`src/rtl/fip_pkg.sv`:
```
// fip_pkg: shared types, constants and range helpers for the fixed-point operators
package fip_pkg;

   localparam logic FIP_TRUE  = 1'b1;
   localparam logic FIP_FALSE = 1'b0;

   typedef enum logic [1:0] {IDLE, RUN, FIX} fip_div_state_t;

   function automatic logic signed [63:0] fip_max(int width);
      return (64'sd1 <<< (width - 1)) - 64'sd1;
   endfunction

   function automatic logic signed [63:0] fip_min(int width);
      return -(64'sd1 <<< (width - 1));
   endfunction

endpackage

```
`src/rtl/fip_div_seq_if.sv`:
```
// fip_div_seq_if: request/result bundle of the sequential fixed-point divider
interface fip_div_seq_if #(
   parameter int WIDTH = 32
) ();
   logic             i_en;
   logic [WIDTH-1:0] i_x;
   logic [WIDTH-1:0] i_y;
   logic [WIDTH-1:0] o_z;
   logic             o_busy;
   logic             o_valid;
   logic             o_dz;
   logic             o_ovf;

   modport master (output i_en, i_x, i_y, input o_z, o_busy, o_valid, o_dz, o_ovf);
   modport slave  (input i_en, i_x, i_y, output o_z, o_busy, o_valid, o_dz, o_ovf);
endinterface

```
`src/rtl/fip_sat_narrow.sv`:
```
// fip_sat_narrow: signed narrowing from IN_W to OUT_W bits with clamp or wrap and an overflow flag
module fip_sat_narrow
   import fip_pkg::*;
#(
   parameter int IN_W  = 49,
   parameter int OUT_W = 32,
   parameter bit SAT   = 1'b0
) (
   input  logic signed [IN_W-1:0] a_i,
   output logic [OUT_W-1:0]       z_o,
   output logic                   ovf_o
);
   localparam logic signed [63:0] MAX_V = fip_max(OUT_W);
   localparam logic signed [63:0] MIN_V = fip_min(OUT_W);

   logic signed [63:0] a_w;
   logic               hi;
   logic               lo;

   // Range-check the sign-extended value, then clamp (SAT) or keep the low bits
   always_comb begin
      a_w   = 64'(a_i);
      hi    = a_w > MAX_V;
      lo    = a_w < MIN_V;
      ovf_o = hi | lo;
      z_o   = (SAT && hi) ? MAX_V[OUT_W-1:0] : (SAT && lo) ? MIN_V[OUT_W-1:0] : a_i[OUT_W-1:0];
   end
endmodule

```
`src/rtl/fip_div_seq.sv`:
```
// fip_div_seq: multi-cycle signed fixed-point divider, one restoring quotient bit per cycle
module fip_div_seq
   import fip_pkg::*;
#(
   parameter int WIDTH    = 32,
   parameter int FRA_BITS = 16,
   parameter bit SAT      = 1'b0
) (
   input  logic          i_clk,
   input  logic          i_rstn,
   fip_div_seq_if.slave  bus
);
   localparam int N  = WIDTH + FRA_BITS;
   localparam int CW = $clog2(N + 1);
   localparam logic signed [63:0] MAX_L = fip_max(WIDTH);
   localparam logic signed [63:0] MIN_L = fip_min(WIDTH);
   localparam logic [WIDTH-1:0]   MAX_Z = MAX_L[WIDTH-1:0];
   localparam logic [WIDTH-1:0]   MIN_Z = MIN_L[WIDTH-1:0];

   fip_div_state_t   state_q;
   logic [CW-1:0]    cnt_q;
   logic [WIDTH:0]   rem_q;
   logic [WIDTH:0]   ay_q;
   logic [N-1:0]     dvd_q;
   logic             sx_q;
   logic             sq_q;
   logic             dz_q;
   logic [WIDTH-1:0] z_q;
   logic             busy_q;
   logic             valid_q;
   logic             dzo_q;
   logic             ovf_q;

   logic [WIDTH-1:0]   ax;
   logic [WIDTH-1:0]   ay;
   logic [WIDTH+1:0]   rem_sh;
   logic               ge;
   logic [WIDTH:0]     rem_d;
   logic signed [N:0]  q_s;
   logic [WIDTH-1:0]   nz;
   logic               n_ovf;

   // Operand magnitudes (|MIN| wraps to 2^(WIDTH-1), correct as unsigned) and one shift-subtract step
   always_comb begin
      ax     = bus.i_x[WIDTH-1] ? -bus.i_x : bus.i_x;
      ay     = bus.i_y[WIDTH-1] ? -bus.i_y : bus.i_y;
      rem_sh = {rem_q, dvd_q[N-1]};
      ge     = rem_sh >= (WIDTH+2)'(ay_q);
      rem_d  = (WIDTH+1)'(ge ? rem_sh - (WIDTH+2)'(ay_q) : rem_sh);
      q_s    = sq_q ? -$signed({1'b0, dvd_q}) : $signed({1'b0, dvd_q});
   end

   fip_sat_narrow #(.IN_W(N + 1), .OUT_W(WIDTH), .SAT(SAT)) u_narrow (
      .a_i   (q_s),
      .z_o   (nz),
      .ovf_o (n_ovf)
   );

   // Sequencer: accept in IDLE, N quotient steps in RUN (dividend register fills with the quotient), result in FIX
   always_ff @(posedge i_clk or negedge i_rstn) begin
      if (!i_rstn) begin
         state_q <= IDLE;
         cnt_q   <= '0;
         rem_q   <= '0;
         ay_q    <= '0;
         dvd_q   <= '0;
         sx_q    <= FIP_FALSE;
         sq_q    <= FIP_FALSE;
         dz_q    <= FIP_FALSE;
         z_q     <= '0;
         busy_q  <= FIP_FALSE;
         valid_q <= FIP_FALSE;
         dzo_q   <= FIP_FALSE;
         ovf_q   <= FIP_FALSE;
      end else begin
         valid_q <= FIP_FALSE;
         case (state_q)
            IDLE: if (bus.i_en) begin
               state_q <= RUN;
               busy_q  <= FIP_TRUE;
               cnt_q   <= '0;
               rem_q   <= '0;
               ay_q    <= {1'b0, ay};
               dvd_q   <= {ax, {FRA_BITS{1'b0}}};
               sx_q    <= bus.i_x[WIDTH-1];
               sq_q    <= bus.i_x[WIDTH-1] ^ bus.i_y[WIDTH-1];
               dz_q    <= bus.i_y == '0;
            end
            RUN: begin
               rem_q   <= rem_d;
               dvd_q   <= {dvd_q[N-2:0], ge};
               cnt_q   <= cnt_q + 1'b1;
               state_q <= (cnt_q == CW'(N - 1)) ? FIX : RUN;
            end
            FIX: begin
               state_q <= IDLE;
               busy_q  <= FIP_FALSE;
               valid_q <= FIP_TRUE;
               z_q     <= dz_q ? (sx_q ? MIN_Z : MAX_Z) : nz;
               dzo_q   <= dz_q;
               ovf_q   <= !dz_q && n_ovf;
            end
            default: state_q <= IDLE;
         endcase
      end
   end

   assign bus.o_z     = z_q;
   assign bus.o_busy  = busy_q;
   assign bus.o_valid = valid_q;
   assign bus.o_dz    = dzo_q;
   assign bus.o_ovf   = ovf_q;
endmodule
```
`src/flat_wrapper.sv`:
```
// flat-port wrapper written by rule: the top's interface ports become plain ports
module fip_div_seq_flat import fip_pkg::*;
#(
   parameter int WIDTH    = 32,
   parameter int FRA_BITS = 16,
   parameter bit SAT      = 1'b0
)
  (i_clk, i_rstn, bus_i_en, bus_i_x, bus_i_y, bus_o_z, bus_o_busy, bus_o_valid, bus_o_dz, bus_o_ovf);
  fip_div_seq_if #(.WIDTH(WIDTH)) bus_i ();
  input  logic i_clk;
  input  logic i_rstn;
  input wire logic [$bits(bus_i.i_en)-1:0] bus_i_en;
  input wire logic [$bits(bus_i.i_x)-1:0] bus_i_x;
  input wire logic [$bits(bus_i.i_y)-1:0] bus_i_y;
  output wire logic [$bits(bus_i.o_z)-1:0] bus_o_z;
  output wire logic [$bits(bus_i.o_busy)-1:0] bus_o_busy;
  output wire logic [$bits(bus_i.o_valid)-1:0] bus_o_valid;
  output wire logic [$bits(bus_i.o_dz)-1:0] bus_o_dz;
  output wire logic [$bits(bus_i.o_ovf)-1:0] bus_o_ovf;
  assign bus_i.i_en = bus_i_en;
  assign bus_i.i_x = bus_i_x;
  assign bus_i.i_y = bus_i_y;
  assign bus_o_z = bus_i.o_z;
  assign bus_o_busy = bus_i.o_busy;
  assign bus_o_valid = bus_i.o_valid;
  assign bus_o_dz = bus_i.o_dz;
  assign bus_o_ovf = bus_i.o_ovf;
  fip_div_seq #(.WIDTH(WIDTH), .FRA_BITS(FRA_BITS), .SAT(SAT)) u_core (.i_clk(i_clk), .i_rstn(i_rstn), .bus(bus_i));
endmodule
```
`config.mk`:
```
export PLATFORM = asap7
export DESIGN_NAME = fip_div_seq_flat
export DESIGN_NICKNAME = d
export VERILOG_FILES = /design/src/rtl/fip_pkg.sv /design/src/rtl/fip_div_seq_if.sv /design/src/rtl/fip_sat_narrow.sv /design/src/rtl/fip_div_seq.sv /design/src/flat_wrapper.sv
export SDC_FILE = /design/constraint.sdc
export NUM_CORES = 1
export LEC_CHECK = 0
export BUFFER_PORTS_ARGS = -buffer_cell BUFx2_ASAP7_75t_R
export CAP_MARGIN = 20
export CORE_ASPECT_RATIO = 0.8
export CORE_MARGIN = 1
export CORE_UTILIZATION = 35
export CORNER = TC
export DETAILED_ROUTE_END_ITERATION = 8
export PLACE_DENSITY_LB_ADDON = 0.15
export REMOVE_ABC_BUFFERS = 1
export SYNTH_ARGS = -nofsm -noshare
export SYNTH_HDL_FRONTEND = slang
export SYNTH_SLANG_ARGS = --single-unit
```
`constraint.sdc`:
```
# times in ps, capacitances in fF
create_clock -name i_clk -period 507 [get_ports i_clk]
set_input_delay 25.35 -clock i_clk [delete_from_list [all_inputs] [get_ports i_clk]]
set_output_delay 25.35 -clock i_clk [all_outputs]
set_load 2 [all_outputs]
```
`asap7_excerpts/config.mk`:
```
# From asap7/config.mk (excerpt)
# The design's config.mk overrides what is set with ?=.
export DONT_USE_CELLS          = *x1p*_ASAP7* *xp*_ASAP7*
export DONT_USE_CELLS          += SDF* ICG*
export PLACE_DENSITY ?= 0.60
export MIN_ROUTING_LAYER       ?= M2
export MIN_CLK_ROUTING_LAYER   ?= M4
export MAX_ROUTING_LAYER       ?= M7
```
`asap7_excerpts/tech.lef`:
```
# From asap7/lef/asap7_tech_1x_201209.lef (excerpt)
LAYER M2
  TYPE ROUTING ;
  DIRECTION HORIZONTAL ;
  WIDTH 0.018 ;
  PITCH 0.045 0.036 ;
END M2
LAYER M3
  TYPE ROUTING ;
  DIRECTION VERTICAL ;
  PITCH 0.036 ;
  WIDTH 0.018 ;
END M3
LAYER M4
  TYPE ROUTING ;
  DIRECTION HORIZONTAL ;
  PITCH 0.048 ;
  WIDTH 0.024 ;
END M4
LAYER M5
  TYPE ROUTING ;
  DIRECTION VERTICAL ;
  PITCH 0.048 ;
  WIDTH 0.024 ;
END M5
LAYER M6
  TYPE ROUTING ;
  DIRECTION HORIZONTAL ;
  PITCH 0.064 ;
  WIDTH 0.032 ;
END M6
LAYER M7
  TYPE ROUTING ;
  DIRECTION VERTICAL ;
  PITCH 0.064 ;
  WIDTH 0.032 ;
  TYPE ROUTING ;
  DIRECTION VERTICAL ;
END M7
# From asap7/lef/asap7sc7p5t_28_R_1x_220121a.lef (excerpt)
SITE asap7sc7p5t
  CLASS CORE ;
  SIZE 0.054 BY 0.270 ;
END asap7sc7p5t
```
`asap7_excerpts/setRC.tcl`:
```
# From asap7/setRC.tcl (excerpt)
# Resistance in kohm and capacitance in fF, per um of wire. Final timing uses extracted values instead.
set_layer_rc -layer M2 -resistance 4.62311E-02 -capacitance 1.84542E-01
set_layer_rc -layer M3 -resistance 3.63251E-02 -capacitance 1.53955E-01
set_layer_rc -layer M4 -resistance 2.03083E-02 -capacitance 1.89434E-01
set_layer_rc -layer M5 -resistance 1.93005E-02 -capacitance 1.71593E-01
set_layer_rc -layer M6 -resistance 1.18619E-02 -capacitance 1.76146E-01
set_layer_rc -layer M7 -resistance 1.25311E-02 -capacitance 1.47030E-01
set_wire_rc -signal -resistance 3.23151E-02 -capacitance 1.73323E-01
set_wire_rc -clock -resistance 5.13971E-02 -capacitance 1.44549E-01
```
`asap7_excerpts/cells.lib`:
```
/* Parts of the Liberty data used for synthesis and timing (excerpt, values as in the source).
   Cells: for some kinds of gate, the type with the most instances after synthesis (run 1). It also
   covers part of the worst setup path after layout (run 1). Delay tables are given for some arcs of
   that path, cut to the rows and columns near its slews and loads. All files have the units and
   conditions of the first. Everything else is left out. */
/* asap7/lib/NLDM/asap7sc7p5t_AO_RVT_TT_nldm_211120.lib.gz */
library (asap7sc7p5t_AO_RVT_TT_nldm_211120) {
  delay_model : table_lookup;
  capacitive_load_unit (1,ff);
  leakage_power_unit : "1pW";
  time_unit : "1ps";
  voltage_unit : "1V";
  nom_temperature : 25;
  nom_voltage : 0.7;
  operating_conditions (PVT_0P7V_25C) {
    process : 1;
    temperature : 25;
    voltage : 0.7;
  }
  lu_table_template (delay_template_7x7_x1) {
    variable_1 : input_net_transition;
    variable_2 : total_output_net_capacitance;
  }
  cell (AO21x1_ASAP7_75t_R) {
    area : 0.08748;
    leakage_power () {
      value : 121.333;
    }
    pin (Y) {
      direction : output;
      function : "(A1 * A2) + (B)";
    }
    pin (A1) {
      direction : input;
      capacitance : 0.556025;
    }
    pin (A2) {
      direction : input;
      capacitance : 0.57002;
    }
    pin (B) {
      direction : input;
      capacitance : 0.570737;
    }
  }
  cell (AO21x2_ASAP7_75t_R) {
    area : 0.10206;
    pin (Y) {
      direction : output;
      function : "(A1 * A2) + (B)";
      timing () {
        related_pin : "A1";
        timing_sense : positive_unate;
        timing_type : combinational;
        cell_rise (delay_template_7x7_x1) {
          index_1 ("20, 40, 80, 160");
          index_2 ("5.76, 11.52, 23.04");
          values ( \
            "33.6409, 45.3794, 68.3283", \
            "37.6147, 49.3877, 72.2717", \
            "43.4641, 55.2913, 78.4088", \
            "51.6106, 63.5778, 86.662" \
          );
        }
      }
    }
    pin (A1) {
      direction : input;
      capacitance : 0.556339;
    }
    pin (A2) {
      direction : input;
      capacitance : 0.5718;
    }
    pin (B) {
      direction : input;
      capacitance : 0.572446;
    }
  }
}
/* asap7/lib/NLDM/asap7sc7p5t_INVBUF_RVT_TT_nldm_220122.lib.gz */
library (asap7sc7p5t_INVBUF_RVT_TT_nldm_211120) {
  lu_table_template (delay_template_7x7_x1) {
    variable_1 : input_net_transition;
    variable_2 : total_output_net_capacitance;
  }
  cell (BUFx3_ASAP7_75t_R) {
    area : 0.08748;
    pin (Y) {
      direction : output;
      function : "A";
      timing () {
        related_pin : "A";
        timing_sense : positive_unate;
        timing_type : combinational;
        cell_rise (delay_template_7x7_x1) {
          index_1 ("20, 40, 80");
          index_2 ("2.88, 5.76");
          values ( \
            "22.7706, 26.961", \
            "28.069, 32.3295", \
            "35.2581, 39.5581" \
          );
        }
      }
    }
    pin (A) {
      direction : input;
      capacitance : 0.62959;
    }
  }
  cell (INVx1_ASAP7_75t_R) {
    area : 0.04374;
    leakage_power () {
      value : 51.1588;
    }
    pin (Y) {
      direction : output;
      function : "!A";
      timing () {
        related_pin : "A";
        timing_sense : negative_unate;
        timing_type : combinational;
        cell_fall (delay_template_7x7_x1) {
          index_1 ("10, 20, 40");
          index_2 ("0.72, 1.44, 2.88");
          values ( \
            "7.71302, 10.1596, 14.8368", \
            "10.1061, 13.3743, 18.4017", \
            "13.269, 17.8226, 24.5832" \
          );
        }
      }
    }
    pin (A) {
      direction : input;
      capacitance : 0.619928;
    }
  }
}
/* asap7/lib/NLDM/asap7sc7p5t_SEQ_RVT_TT_nldm_220123.lib */
library (asap7sc7p5t_SEQ_RVT_TT_nldm_220123) {
  lu_table_template (delay_template_7x7) {
    variable_1 : input_net_transition;
    variable_2 : total_output_net_capacitance;
  }
  cell (DFFASRHQNx1_ASAP7_75t_R) {
    area : 0.37908;
    leakage_power () {
      value : 288.555;
    }
    pin (QN) {
      direction : output;
      function : "IQN";
      timing () {
        related_pin : "CLK";
        timing_sense : non_unate;
        timing_type : rising_edge;
        cell_rise (delay_template_7x7) {
          index_1 ("10, 20, 40");
          index_2 ("0.72, 1.44, 2.88");
          values ( \
            "53.0107, 58.1956, 66.7304", \
            "56.3661, 61.5683, 70.0939", \
            "61.9452, 67.1315, 75.668" \
          );
        }
      }
    }
    pin (CLK) {
      direction : input;
      capacitance : 0.462899;
    }
    pin (D) {
      direction : input;
      capacitance : 0.561679;
    }
    pin (RESETN) {
      direction : input;
      capacitance : 0.73979;
    }
    pin (SETN) {
      direction : input;
      capacitance : 1.07945;
    }
    ff (IQN,IQNN) {
      clear : "!SETN";
      clocked_on : "CLK";
      next_state : "!D";
      preset : "!RESETN";
    }
  }
}
/* asap7/lib/NLDM/asap7sc7p5t_SIMPLE_RVT_TT_nldm_211120.lib.gz */
library (asap7sc7p5t_SIMPLE_RVT_TT_nldm_211120) {
  cell (XNOR2x2_ASAP7_75t_R) {
    area : 0.16038;
    leakage_power () {
      value : 236.537;
    }
    pin (Y) {
      direction : output;
      function : "(A * B) + (!A * !B)";
    }
    pin (A) {
      direction : input;
      capacitance : 0.972655;
    }
    pin (B) {
      direction : input;
      capacitance : 0.940348;
    }
  }
}
```
## Use of the excerpt's cells after synthesis (run 1)

Instances and area:

| library cell | count | total area (um2) |
|---|---|---|
| DFFASRHQNx1 | 160 | 60.653 |
| AO21x1 | 130 | 11.372 |
| INVx1 | 117 | 5.118 |
| XNOR2x2 | 113 | 18.123 |
| types not in the excerpt (31) | 826 | 89.565 |
| total | 1346 | 184.831 |

## Worst setup path after layout (run 1), arc by arc

Loads are pin plus wire capacitance. Wire resistance can move a delay away from a plain table lookup.

| launch | value |
|---|---|
| kind | register to register |
| launch clock arrival | 78.7 ps |

Arc by arc:

| library cell | pins | transitions | wire delay to the input (ps) | slew at the input (ps) | fanout | load (fF) | cell delay (ps) |
|---|---|---|---|---|---|---|---|
| DFFASRHQNx1 | CLK->QN | rise->rise | 0.0 | 13.7 | 3 | 2.80 | 67.4 |
| INVx1 | A->Y | rise->fall | 0.2 | 38.9 | 2 | 1.10 | 15.5 |
| AND2x2 | A->Y | fall->fall | 0.1 | 16.8 | 1 | 1.60 | 24.5 |
| FAx1 | CI->CON | fall->rise | 0.2 | 11.0 | 2 | 2.18 | 32.0 |
| MAJx2 | C->Y | rise->rise | 0.2 | 61.5 | 1 | 1.18 | 33.8 |
| MAJx2 | C->Y | rise->rise | 0.1 | 12.3 | 5 | 4.22 | 31.3 |
| AND3x1 | C->Y | rise->rise | 0.8 | 26.2 | 1 | 0.65 | 26.6 |
| OA21x2 | A1->Y | rise->rise | 0.0 | 12.2 | 2 | 1.63 | 23.7 |
| AO21x1 | A2->Y | rise->rise | 0.3 | 13.1 | 5 | 5.05 | 36.5 |
| AO21x2 | A1->Y | rise->rise | 1.5 | 50.6 | 13 | 14.19 | 55.3 |
| BUFx3 | A->Y | rise->rise | 0.9 | 70.7 | 6 | 5.75 | 37.7 |
| AND4x1 | D->Y | rise->rise | 0.3 | 22.8 | 1 | 0.75 | 32.6 |
| OA21x2 | A1->Y | rise->rise | 0.1 | 15.3 | 1 | 0.69 | 22.4 |
| OR3x1 | A->Y | rise->rise | 0.1 | 9.1 | 1 | 0.67 | 14.5 |

| at the end point | value |
|---|---|
| data arrival time | 537.1 ps |
| data required time | 567.3 ps |
| slack | 30.3 ps |

==> summary.md, run 1 <==
| Metric | Value |
|---|---|
| Cells after Synth | 1346 |
| Post-DR wirelength/cell | around 2.4 µm |
| Crit path required time | 567 ps |
| Final hold slack | 1.24 ps |
| Die Span Y | 22.6 µm |
| # DRC | 0 |
| Antenna Cells | 0 |
| CTS tree | built |
| CP Launch Type | register |
| Initial Util | 0.356 |
| RePlAce Congestion | 0.562 |
| Max Cap Viol | 0 |
| Leakage | 0.156 µW |
| Final min period | about 480 ps |
| Worst Setup SP | u_core.ay_q[0] |
| Critical path peak fanout | 13 |
| Period utilization | 0.940 |
| Final WS setup | roughly 30 ps |
| Outcome | finished clean |
| M3 Routed Length | 2010 µm |
| F_max | around 2.1 GHz |
| Placed cells | approximately 1800 |
| Core region area | 519 µm² |
| Cell internal pwr | 2010 µW |
| Die area | 625 µm² |
| Clk buf depth | 2 |
| FFs w/ async S/R, synth | 1.00 |
| Fillers | between 2000 and 3000 |
| Congestion Overflow GR | 0 |
| Multi-input gate area | 113 µm² |
| IO Count | between 100 and 150 |
| Floorplan row count | 75 |
| GRT Total Usage | 0.0858 |
| WS Path Type | reg2reg |
| Ys flop type | DFFASRHQNx1 |
| Hold Crit Class | in2async |
| ANT nets after route | 0 |
| Flops & latches, synth | between 150 and 200 |
| DRT Pass-1 Iters | 4 |
| First-pass GRT wire length | about 6900 µm |
| Via-to-Cell Ratio | about 7.5 |
| Inserted Clock Buffers | 17 |
| WL M2 | 2040 µm |
| Commonest cells after routing, fill and taps aside | BUFx2 (173), DFFASRHQNx1 (160), TIEHIx1 (160) |
| Pre-CTS setup slack | 2.62 ps |
| Synthesized area per cell | 0.137 µm² |
| Worst slew pin tran | 195 ps |
| Yosys warns | 1 |
| Routed length on M4 | between 200 and 300 µm |
| Layout cell share with drive strength beyond 1 | 0.406 |
| CP arrival | 537 ps |
| Buffers on Ports | 102 |
| Net switching power | about 1300 µW |
| Relative slew slack | 0.392 |
| FF+latch area | around 61 µm² |
| Peak supply drop | 4.64 mV |
| Logic pwr share | 0.638 |
| Sequential area share after synthesis | 0.328 |
| R2r startpoint | u_core.ay_q[0] |
| Clock Sinks | 160 |
| Netlist cell types | 35 |
| Hpwl dp | ~3200 µm |
| Clock latency on the worst-skew pair | 85 ps |
| Final Max Slew Viols | 0 |
| P per Cell Area | 15500 nW/µm² |
| Vias in the first global route | 12800 |
| Clock share of power | 0.131 |
| H-tree depth | 4 |
| Clk slew on worst S/H paths | 15 ps |
| Largest net degree at the start of global routing | 63 |
| Mapped Area | 185 µm² |
| Crit end category | register |
| Layout area overhead | 17.0% |
| Net count, final | 1736 |
| Final Skew | approximately 11 ps |
| Final setup viols | 0 |
| Die X | 27.7 µm |
| WL final | 4410 µm |
| Final hold viol count | 0 |
| Root Driver | BUFx8 |
| Commonest non-fill, non-tap cell in the layout | BUFx2 |
| Sequential Power Share | 0.232 |
| RSZ-0062 raised after global routing | false |
| Switching Share | 0.401 |
| 1st-iter DRT viols | 317 |
| Vias | 14100 |
| Cell Count, Final, Fillers Out | 1869 |
-- synth_stat cells, types with 15 or more instances --
library cell  number  area, µm²
AO221x1           31       4.52
AND2x2            76       6.65
AND4x1            33       3.37
OR2x2             34       2.97
DFFASRHQNx1      160       60.7
AO21x1           130       11.4
OR3x1             37       3.24
OAI21x1           33       3.85
MAJx2             21       2.76
INVx1            117       5.12
OAI22x1           17       2.48
NAND2x1           61       5.34
AOI21x1           21       2.45
OA21x2            96       9.80
AND5x1            15       1.75
BUFx2             86       6.27
NOR2x1            16       1.40
AND3x1            47       4.11
AO32x1            40       4.67
NAND3x1           26       4.17
OR4x1             15       1.53
XOR2x2            48       7.70
OA211x2           25       2.92
XNOR2x2          113       18.1
-- power groups by stage --
stage                     clock network [µW]  logic [µW]  registers, µW
after global routing                     455        2240            793
after detailed placement                   0        2120            784
after global placement                     0        2110            784
after floorplan                            0        1790            816
after CTS                                443        2140            778
final                                    437        2140            776
-- cell families (layout without fill, tap and decap cells) --
group / count (synthesis) / after routing / synth area share
AO/OA/AOI/OAI: 426 / 426 / 0.259
adder cells (fa/ha/maj): 22 / 22 / 0.0160
buffers and inverters: 203 / 379 / 0.0616
XOR/XNOR: 162 / 162 / 0.141
AND/OR/NAND/NOR: 372 / 372 / 0.194
flip-flops: 160 / 160 / 0.328
other: 1 / 160 / 0.000237
-- critical path, cell delays in order, from the launching register on --
cell         delay [ps]
DFFASRHQNx1          67
INVx1                15
AND2x2               25
FAx1                 32
MAJx2                34
MAJx2                31
AND3x1               27
OA21x2               24
AO21x1               36
AO21x2               55
BUFx3                38
AND4x1               33
OA21x2               22
OR3x1                14
-- state kept, by name, summed over array words and instances, names as in the netlist --
register            count
u_core.bus.o_valid      1
u_core.ay_q            32
u_core.dvd_q           48
u_core.bus.o_ovf        1
u_core.bus.o_busy       1
u_core.sq_q             1
u_core.rem_q           33
u_core.bus.o_z         32
u_core.dz_q             1
u_core.state_q          2
u_core.sx_q             1
u_core.cnt_q            6
u_core.bus.o_dz         1
-- repair_timing --
action / in CTS / in global routing
hold endpoints to repair: 126 / 0
setup buffers: 0 / 0
hold buffers: 73 / 0
-- final timing paths --
| kind | to | slack [ps] | cells past startpoint |
|---|---|---|---|
| setup / recovery | u_core.rem_q[29] | 30 | 13 |
| hold / removal | u_core.bus.o_valid | 1 | 4 |
| setup reg to reg | u_core.rem_q[29] | 30 | 13 |
| hold reg to reg | u_core.bus.o_z[23] | 58 | 1 |
| max in group asynchronous | u_core.dvd_q[40] | 442 | 4 |
| min in group i_clk | u_core.ay_q[23] | 3 | 4 |
-- cell type report --
type / instances / share of cell area
Clock buffer: 19 / 0.0263
Clock inverter: 13 / 0.00681
Inverter: 117 / 0.0237
Multi-Input combinational cell: 982 / 0.522
Sequential cell: 160 / 0.281
Tap cell: 188 / 0.0254
Tie cell: 160 / 0.0324
Timing Repair Buffer: 230 / 0.0835
-- routing by layer --
| metal | up-vias | GRT usage |
|---|---|---|
| M1 | 5280 | - |
| M2 | 8084 | 0.226 |
| M3 | 609 | 0.159 |
| M4 | 85 | 0.0186 |
| M5 | 2 | 0.0165 |
| M6 | 0 | 0 |
| M7 | - | 0 |
-- metrics by stage --
step	util	cell area (µm²)	power, µW	setup TNS, ps
detailed placement	0.392	204	2910	0
CTS	0.416	216	3360	0
global placement	0.392	204	2900	0
finish	0.416	216	3350	0
global route	0.416	216	3490	0
floorplan	-	186	2600	-10768
(Power assumes the default switching activity.)
==> run 2: changes to the inputs <==
Settings changed: CORE_ASPECT_RATIO 0.8 to 2.
==> summary.md, run 2 (synthesis results as in run 1) <==
| Metric | Value |
|---|---|
| Peak supply drop | 5.63 mV (+21%) |
| FF-to-FF setup slack | 34 ps (+4 ps) |
| H-tree depth | 4 (unchanged) |
| Root Driver | BUFx8 |
| Clk slew on worst S/H paths | 14 ps (about the same) |
| RePlAce Congestion | 0.601 (+7.0%) |
| Biggest regs | u_core.dvd_q x48, u_core.rem_q x33 |
| ANT nets after route | 0 (unchanged) |
| M2 Use GR | 0.191 (-0.0354) |
| First-pass GRT wire length | 6750 µm (-1.7%) |
| Die area | 630 µm² (+0.80%) |
| GRT busiest layer | M2 |
| Hpwl dp | 3100 µm (-3.2%) |
| Core region area | 525 µm² (+1.1%) |
| IO Count | 103 (unchanged) |
| Worst slew pin tran | 184 ps (-11.1 ps) |
| 1st-iter DRT viols | 309 (-2.5%) |
| Congestion Overflow GR | 0 (unchanged) |
| GRT Total Usage | 0.0816 (-0.00419) |
| Clk buf depth | 2 (unchanged) |
| R2r startpoint | u_core.ay_q[1] |
| Finished Core Util | 0.415 (-0.00178) |
| Fillers | 2672 (-4.1%) |
| Post-DR wirelength/cell | 2.24 µm (-5.1%) |
| Max FFs per register | 48 (unchanged) |
| WL final | 4290 µm (-2.6%) |
| Commonest non-fill, non-tap cell in the layout | BUFx2 |
| Final Skew | 7.45 ps (-3.42 ps) |
| P per Cell Area | 15400 nW/µm² (-0.89%) |
| Final Max Slew Viols | 0 (unchanged) |
| Crit path required time | 567 ps (about the same) |
| Final hold viol count | 0 (unchanged) |
| Max Cap Viol | 0 (unchanged) |
| F_max | 2.11 GHz (+0.78%) |
| Final instance area | 218 µm² (+0.62%) |
| Die Span Y | 34.5 µm (+53%) |
| Relative slew slack | 0.426 (+0.0346) |
| DRT Pass-1 Iters | 4 (unchanged) |
| Final setup viols | 0 (unchanged) |
| CTS tree | built |
| Net count, final | 1733 (-0.17%) |
| Largest net degree at the start of global routing | 73 (+16%) |
| Register bank with the most flops | u_core.dvd_q |
| Vias in the first global route | 12900 (+0.53%) |
| Crit end category | register |
| Cells on worst reg2reg path | 12 (-1) |
| Final min period | 473 ps (-3.70 ps) |
| Final hold slack | 1.53 ps (+0.289 ps) |
| Via-to-Cell Ratio | 7.24 (-3.8%) |
| Worst reg2reg endpoint | u_core.rem_q[29] |
| Commonest cells after routing, fill and taps aside | BUFx2 (178), DFFASRHQNx1 (160), TIEHIx1 (160) |
| Grt M3 use | 0.174 (+0.0144) |
| Post-placement cell area | 205 µm² (+0.63%) |
| CP Launch Type | register |
| Vias | 13900 (-1.2%) |
| Clock Sinks | 160 (unchanged) |
| Die X | 18.2 µm (-34%) |
| M4 Use GR | 0.0148 (-0.00381) |
| Floorplan row count | 120 (+60%) |
| Cell Count, Final, Fillers Out | 1918 (+2.6%) |
| Critical path peak fanout | 15 (+2) |
| # DRC | 0 (unchanged) |
| Clock latency on the worst-skew pair | 82 ps (-3 ps) |
| Antenna Cells | 0 (unchanged) |
| CP arrival | 533 ps (-4 ps) |
| Inserted Clock Buffers | 17 (unchanged) |
| Placed cells | 1812 (+2.7%) |
| WS Path Type | reg2reg |
| Leakage | 0.156 µW (-0.14%) |
| RSZ-0062 raised after global routing | false |
| Initial Util | 0.352 (-0.00371) |
| Hold Crit Class | in2async |
| Layout cell share with drive strength beyond 1 | 0.405 (-0.00106) |
| Period utilization | 0.933 (-0.00730) |
| Layout area overhead | 17.7% |
| Outcome | finished clean |
| Buffers on Ports | 102 (unchanged) |
## run 2: power by group
group / switching [µW] / internal, µW
combinational: 970 / 1160
clock: 177 / 253
sequential: 194 / 588
total: 1340 / 2000
## run 2: worst max path at each step
stage | start | end | slack (ps)
floorplan | u_core.state_q[0] | u_core.cnt_q[5] | -277
global placement | bus_i_x[3] | u_core.dvd_q[47] | 20
detailed placement | bus_i_x[3] | u_core.dvd_q[47] | 17
CTS | u_core.ay_q[1] | u_core.rem_q[29] | 33
global route | u_core.ay_q[1] | u_core.rem_q[29] | 19
finish | u_core.ay_q[1] | u_core.rem_q[29] | 34
## run 2: cell type report
type / instances / area, µm² / share of cell area
Inverter: 117 / 5.12 / 0.0235
Clock buffer: 22 / 5.90 / 0.0271
Timing Repair Buffer: 227 / 17.8 / 0.0818
Clock inverter: 10 / 1.34 / 0.00617
Tap cell: 240 / 7.00 / 0.0322
Multi-Input combinational cell: 982 / 113 / 0.518
Sequential cell: 160 / 60.7 / 0.279
Tie cell: 160 / 7.00 / 0.0322
## run 2: routing by layer
layer	wire [µm]	vias up	share of wire
M7	0	-	0
M6	0	0	0
M5	61	0	0.014
M4	242	50	0.056
M3	2210	610	0.51
M2	1780	7952	0.42
M1	-	5274	-
## run 2: what timing repair did
item,CTS,global route
hold buffers,74,0
setup buffers,0,0
endpoints found under the setup margin,0,0
hold endpoints to repair,135,0
resized for setup,0,0
## run 2: through the flow
step / setup WS (ps) / TNS (ps) / power (µW)
3_3_place_gp: 20.4 / 0 / 2890
5_1_grt: 19.0 / 0 / 3470
4_1_cts: 33.0 / 0 / 3350
6_report: 34.0 / 0 / 3340
3_5_place_dp: 17.5 / 0 / 2900
2_1_floorplan: -277 / -10768 / 2600
## run 2: critical path: stages, from the launching register on
cell,delay [ps]
DFFASRHQNx1,67
INVx1,26
FAx1,38
MAJx2,33
MAJx2,31
AND3x1,27
OA21x2,23
AO21x1,37
AO21x2,58
BUFx3,36
AND4x1,31
OA21x2,23
OR3x1,15
